$ cat config.mk
export PLATFORM = asap7
export DESIGN_NAME = pipe_imem_responder
export DESIGN_NICKNAME = d
export VERILOG_FILES = /design/src/rtl/pipe_imem_responder.sv
export SDC_FILE = /design/constraint.sdc
export NUM_CORES = 2
export LEC_CHECK = 0
export ABC_AREA = 1
export BUFFER_PORTS_ARGS = -buffer_cell BUFx4_ASAP7_75t_R
export CAP_MARGIN = 20
export CORE_MARGIN = 1
export CORE_UTILIZATION = 45
export CORNER = BC
export CTS_CLUSTER_DIAMETER = 50
export CTS_CLUSTER_SIZE = 20
export DETAILED_ROUTE_END_ITERATION = 10
export PLACE_DENSITY = 0.65
export SYNTH_ARGS = -nofsm -noshare
export SYNTH_HDL_FRONTEND = slang
export SYNTH_SLANG_ARGS = --single-unit
$ cat constraint.sdc
# times in ps, capacitances in fF
create_clock -name clock -period 370 [get_ports clock]
set_clock_uncertainty 10 [all_clocks]
set_input_delay 37 -clock clock [delete_from_list [all_inputs] [get_ports clock]]
set_output_delay 37 -clock clock [all_outputs]
set_load 5 [all_outputs]
$ cat src/rtl/pipe_imem_responder.sv
// -----------------------------------------------------------------------------
// pipe_imem_responder
//   Memory end of the IF-stage fetch interface. A fetch request (byte PC) is
//   accepted in IDLE. After WAIT wait-state cycles the 32-bit instruction is
//   returned together with a one-cycle rdy pulse. A side load port writes
//   program words in any state, so memory can be filled before or during
//   fetching.
//
// Parameters
//   ADDR_W     word-address bits; depth is 2**ADDR_W words; PC[ADDR_W+1:2] index
//   WAIT       wait-state cycles between request accept and response (0..7)
//   RESET_INS  value of ins after reset and on a misaligned fetch
//
// Ports
//   clock     in   rising-edge clock
//   resetn    in   asynchronous active-low reset
//   req       in   fetch request, held with addr stable until rdy
//   addr      in   byte PC of the fetch (upper bits ignored, aliases modulo depth)
//   rdy       out  one-cycle pulse: ins/misalign valid
//   ins       out  fetched instruction (registered, holds until next response)
//   misalign  out  addr[1:0]!=0 for the answered request, valid with rdy
//   busy      out  1 while a request is in flight (state != IDLE)
//   ld_we     in   program-load write enable
//   ld_addr   in   program-load word address
//   ld_data   in   program-load data
// -----------------------------------------------------------------------------
module pipe_imem_responder #(
  parameter int          ADDR_W    = 6,
  parameter int          WAIT      = 1,
  parameter logic [31:0] RESET_INS = 32'h0000_0000
) (
  input  logic              clock,
  input  logic              resetn,
  input  logic              req,
  input  logic [31:0]       addr,
  output logic              rdy,
  output logic [31:0]       ins,
  output logic              misalign,
  output logic              busy,
  input  logic              ld_we,
  input  logic [ADDR_W-1:0] ld_addr,
  input  logic [31:0]       ld_data
);

  localparam int         DEPTH    = 2 ** ADDR_W;
  localparam logic [2:0] WAIT_CNT = 3'(WAIT);

  typedef enum logic [1:0] {
    S_IDLE = 2'd0,
    S_WAIT = 2'd1,
    S_RESP = 2'd2
  } state_t;

  state_t            state_reg, state_next;
  logic [2:0]        cnt_reg, cnt_next;
  logic [ADDR_W-1:0] widx_reg, widx_next;
  logic              mis_reg, mis_next;
  logic [31:0]       ins_reg;
  logic              misalign_reg;

  logic [31:0]       mem [DEPTH];

  // Decode of the live request; only meaningful while IDLE.
  logic [ADDR_W-1:0] req_idx;
  logic              req_mis;
  assign req_idx = addr[ADDR_W+1:2];
  assign req_mis = (addr[1:0] != 2'b00);

  // PC bits above the word index are deliberately ignored (address aliasing).
  logic unused_addr_hi;
  assign unused_addr_hi = ^addr[31:ADDR_W+2];

  // Response load happens on the edge that enters RESP. With WAIT==0 that is
  // the accepting edge itself, so the index comes straight from addr instead
  // of the captured copy.
  logic              resp_load;
  logic [ADDR_W-1:0] load_idx;
  logic              load_mis;
  assign resp_load = (state_next == S_RESP);
  assign load_idx  = (state_reg == S_IDLE) ? req_idx : widx_reg;
  assign load_mis  = (state_reg == S_IDLE) ? req_mis : mis_reg;

  // ---------------------------------------------------------------------------
  // State register (plus datapath registers that share the reset)
  // ---------------------------------------------------------------------------
  always_ff @(posedge clock or negedge resetn) begin
    if (!resetn) begin
      state_reg    <= S_IDLE;
      cnt_reg      <= 3'd0;
      widx_reg     <= '0;
      mis_reg      <= 1'b0;
      ins_reg      <= RESET_INS;
      misalign_reg <= 1'b0;
    end else begin
      state_reg <= state_next;
      cnt_reg   <= cnt_next;
      widx_reg  <= widx_next;
      mis_reg   <= mis_next;
      if (resp_load) begin
        // Non-blocking read of mem gives read-before-write on a load collision.
        ins_reg      <= load_mis ? RESET_INS : mem[load_idx];
        misalign_reg <= load_mis;
      end
    end
  end

  // Program memory: no reset, contents survive resetn.
  always_ff @(posedge clock) begin
    if (ld_we) begin
      mem[ld_addr] <= ld_data;
    end
  end

  // ---------------------------------------------------------------------------
  // Next-state logic
  // ---------------------------------------------------------------------------
  always_comb begin
    state_next = state_reg;
    cnt_next   = cnt_reg;
    widx_next  = widx_reg;
    mis_next   = mis_reg;
    case (state_reg)
      S_IDLE: begin
        if (req) begin
          widx_next  = req_idx;
          mis_next   = req_mis;
          cnt_next   = WAIT_CNT;
          state_next = (WAIT_CNT == 3'd0) ? S_RESP : S_WAIT;
        end
      end
      S_WAIT: begin
        cnt_next = cnt_reg - 3'd1;
        // <=1 also recovers from a stray zero count instead of wrapping.
        if (cnt_reg <= 3'd1) begin
          state_next = S_RESP;
        end
      end
      S_RESP: begin
        // Response lasts exactly one cycle; req seen here is ignored.
        state_next = S_IDLE;
      end
      default: begin
        state_next = S_IDLE;
      end
    endcase
  end

  // ---------------------------------------------------------------------------
  // Output logic
  // ---------------------------------------------------------------------------
  always_comb begin
    rdy      = (state_reg == S_RESP);
    busy     = (state_reg != S_IDLE);
    ins      = ins_reg;
    misalign = misalign_reg;
  end

endmodule
==> impl_metrics.py <==
metrics = {
    "status": {
        "status": "finished, final reports clean",
    },
    "route": {
        "antenna_left": 0,
        "route.vias.total": 111000,
        "first_pass_iters": 4,
        "routed_wl_mm": 41.9,
        "vias_per_cell": 8.40,
        "drt-initial-drc-count": 2074,
        "route.detailed.drc": 0,
        "wl_per_cell_um": 3.17,
    },
    "die": {
        "initial_core_util_pct": 45.1,
        "fp.dieW_um": 60.9,
        "core_sq_um": 3470,
        "io_pins": 109,
        "dieHeight_um": 60.9,
        "die-area_sq_um": 3710,
        "rows": 218,
    },
    "global_route": {
        "grt_pass1_vias": 96500,
        "grt_pass1_wl_mm": 60.5,
        "track_usage_pct": 13.2,
        "grt_overflow": 0,
        "grt_start_max_net_pins": 55,
    },
    "power": {
        "p_leak_nw": 1020,
        "clkPwrFrac_pct": 18.5,
        "power_mw": 39.9,
        "power.internal_mw": 22.0,
        "seqPwrFrac_pct": 28.5,
        "swShare_pct": 44.8,
        "ir_drop_mv": 10.0,
        "powerDensity_nw_per_um2": 24100,
        "pwr-share-comb_pct": 53.0,
        "p_switching_mw": 17.9,
    },
    "clock_tree": {
        "cts-htree-levels": 3,
        "root_buffer": "BUFx16f",
        "tritoncts": "built",
        "clk_latency_ps": 105,
        "clk_path_buf_depth": 4,
        "cts_buffers": 118,
        "cts.sinks": 2093,
        "clk_pin_slew_worst_paths_ps": 14,
    },
    "yosys": {
        "synth_top_area_share_pct": 38.2,
        "ys_top_cells_by_count": "2,048 x DFFHQNx1, 1,806 x NAND2x1, 1,469 x AOI21x1, 1,408 x OAI21x1, 1,274 x NOR2x1",
        "synth-seq-cells": 2093,
        "yosysSeqAreaShare_pct": 39.3,
        "yosysUniqueCellTypes": 26,
        "syn-mean-instance-area_sq_um": 0.125,
        "synthCells": 12500,
        "syn_area_sq_um": 1560,
        "synth_area_leader_cell": "DFFHQNx1",
        "yosys_warnings": 1,
        "yosys-top-cells-area": "DFFHQNx1 38%, AOI21x1 11%, OAI21x1 11%",
        "ys.flop_type": "DFFHQNx1",
        "synthArstFlopShare_pct": 2.15,
        "synth_most_common_cell": "DFFHQNx1",
    },
    "place": {
        "port_buffers": 84,
        "globalplace.congestion": 0.590,
        "dpl.hpwl_mm": 27.5,
        "dpl_cell_area_sq_um": 1580,
    },
    "flow_run": {
        "maxCapViolCount": 0,
    },
    "critical_path": {
        "cpPeakStageDelay_ps": 53,
        "worst_setup_path_end_kind": "register",
        "crit_buf_inv": 4,
        "path_common_cell": "AOI21x1",
        "arrival_ps": 438,
        "path_cells": "BUFx6f -> BUFx3 -> AOI21x1 -> NOR2x2 -> BUFx6f -> BUFx12f -> AOI21x1 -> NAND2x1 -> AOI21x1 -> OAI21x1 -> AOI21x1 -> NOR3x1 -> OAI21x1",
        "crit_path_max_fanout": 31,
        "startpoint_type": "register",
        "cp.required_ps": 442,
        "cp_slowest_cell": "DFFASRHQNx1",
        "critPathKind": "reg2reg",
        "critPathTopFamily": "compound AO/OA/AOI/OAI gates",
    },
    "cells_and_area": {
        "diodes": 0,
        "stdcell_area_sq_um": 1660,
        "area_growth_pct": 6.01,
        "nets": 12600,
        "largest_reg_flops": 2048,
        "fin_util_pct": 47.8,
        "drive_above_1_share_pct": 16.6,
    },
    "sta": {
        "max_freq_mhz": 2730,
        "hold_viol": 0,
        "rsz0062_at_grt": "true",
        "tightest_slew_ps": 189,
        "period_share_pct": 99.1,
        "slew_headroom_pct": 40.9,
        "final-setup-viol-count": 0,
        "fin_crit_ps": 367,
        "slew_viol_final": 0,
    },
    "hold_path": {
        "hold_class": "in2reg",
    },
}
[worst paths after layout]
check	startpoint	end	slack, ps	depth (start not counted)
setup / recovery	state_reg[1]$_DFF_PN0_	ins[18]$_DFFE_PN0P_	3	13
min in group asynchronous	resetn	ins[8]$_DFFE_PN0P_	25	8
max in group asynchronous	resetn	ins[14]$_DFFE_PN0P_	257	9
hold / removal	ld_data[15]	mem[17][15]$_DFFE_PP_	17	4
hold reg to reg	mem[52][14]$_DFFE_PP_	mem[52][14]$_DFFE_PP_	35	2
setup reg to reg	state_reg[1]$_DFF_PN0_	ins[18]$_DFFE_PN0P_	3	13
[logic make-up (layout without fill, tap and decap cells)]
logic type                count (synthesis)  after routing  synth area share, %
AOI/OAI and AO/OA                      5002           5002                 34.2
buffers and inverters                  2297           2281                 8.72
DFF                                    2093           2093                 39.3
and+or+nand+nor                        3148           3148                 17.8
xor gates and xnor gates                  1              1               0.0103
other                                     1             45              0.00280
[area by class of cell]
type	instances	area (sq um)
timing repair buffer	985	101
fill	16800	1810
tap	656	19.1
tie	45	1.97
multi-input combinational	8151	817
sequential	2093	614
inverter	1150	50.6
clock buffer	143	53.5
timing repair inverter	1	0.0875
clock inverter	2	0.262
[layout by cell type, fill, tap and decap left out]
cell,synthesis,layout
DFFHQNx1,2048,2048
NAND2x1,1806,1748
AOI21x1,1469,1469
OAI21x1,1408,1408
NOR2x1,1274,1270
AO21x1,1256,1252
INVx1,1147,1140
OA21x2,869,869
BUFx3,102,441
BUFx2,1020,234
BUFx6f,1,223
BUFx24,0,115
BUFx4,14,85
NAND2x2,1,59
DFFASRHQNx1,45,45
TIEHIx1,1,45
NOR3x1,27,27
AND3x1,17,17
BUFx12f,0,11
NAND3x1,10,10
BUFx16f,0,10
AND4x2,0,8
INVx2,3,7
NOR2x2,3,7
BUFx4f,2,5
AO21x2,0,4
BUFx8,0,3
INVx8,0,2
INVx6,0,2
INVx4,0,2
AND2x2,1,1
OR4x1,1,1
XOR2x2,1,1
BUFx10,0,1
[power by group through the flow]
stage	Combinational (mW)	Sequential, mW	Clock, mW
global placement	20.4	11.6	0
global route	21.9	11.4	7.64
detailed placement	20.5	11.6	0
CTS	20.6	11.4	7.40
finish	21.1	11.4	7.39
floorplan	17.2	11.6	0
[per-stage QoR]
stage | worst slack, ps | setup TNS (ps) | cells | hold slack, ps
global placement | 22.7 | 0 | 12800 | 34.3
global route | -2.50 | -6.44 | 13200 | 8.89
finish | 3.35 | 0 | 13200 | 16.9
detailed placement | 19.2 | 0 | 12800 | 34.4
CTS | 9.93 | 0 | 13200 | 0.256
floorplan | 82.2 | 0 | 12600 | 10.1
[routing by layer]
metal  GRT usage (%)  vias to the layer above  routed length, um
M7                 0                        -                 11
M6                 0                        2                  1
M5              1.36                        4                573
M4              2.81                      409               4910
M3              27.3                     6847              20500
M2              32.7                    63400              16000
M1                 -                    40400                  -
[timing repair]
item,4_1_cts,5_1_grt
hold buffers,213,0
endpoints found under the setup margin,0,24
setup buffers,0,23
endpoints found under the hold margin,1248,0
[worst min-delay path, cell delays in order]
cell and delay (ps):
BUFx2 10, BUFx4 21, BUFx2 39, OA21x2 29
Note: power is estimated with default switching activity, not from simulation.
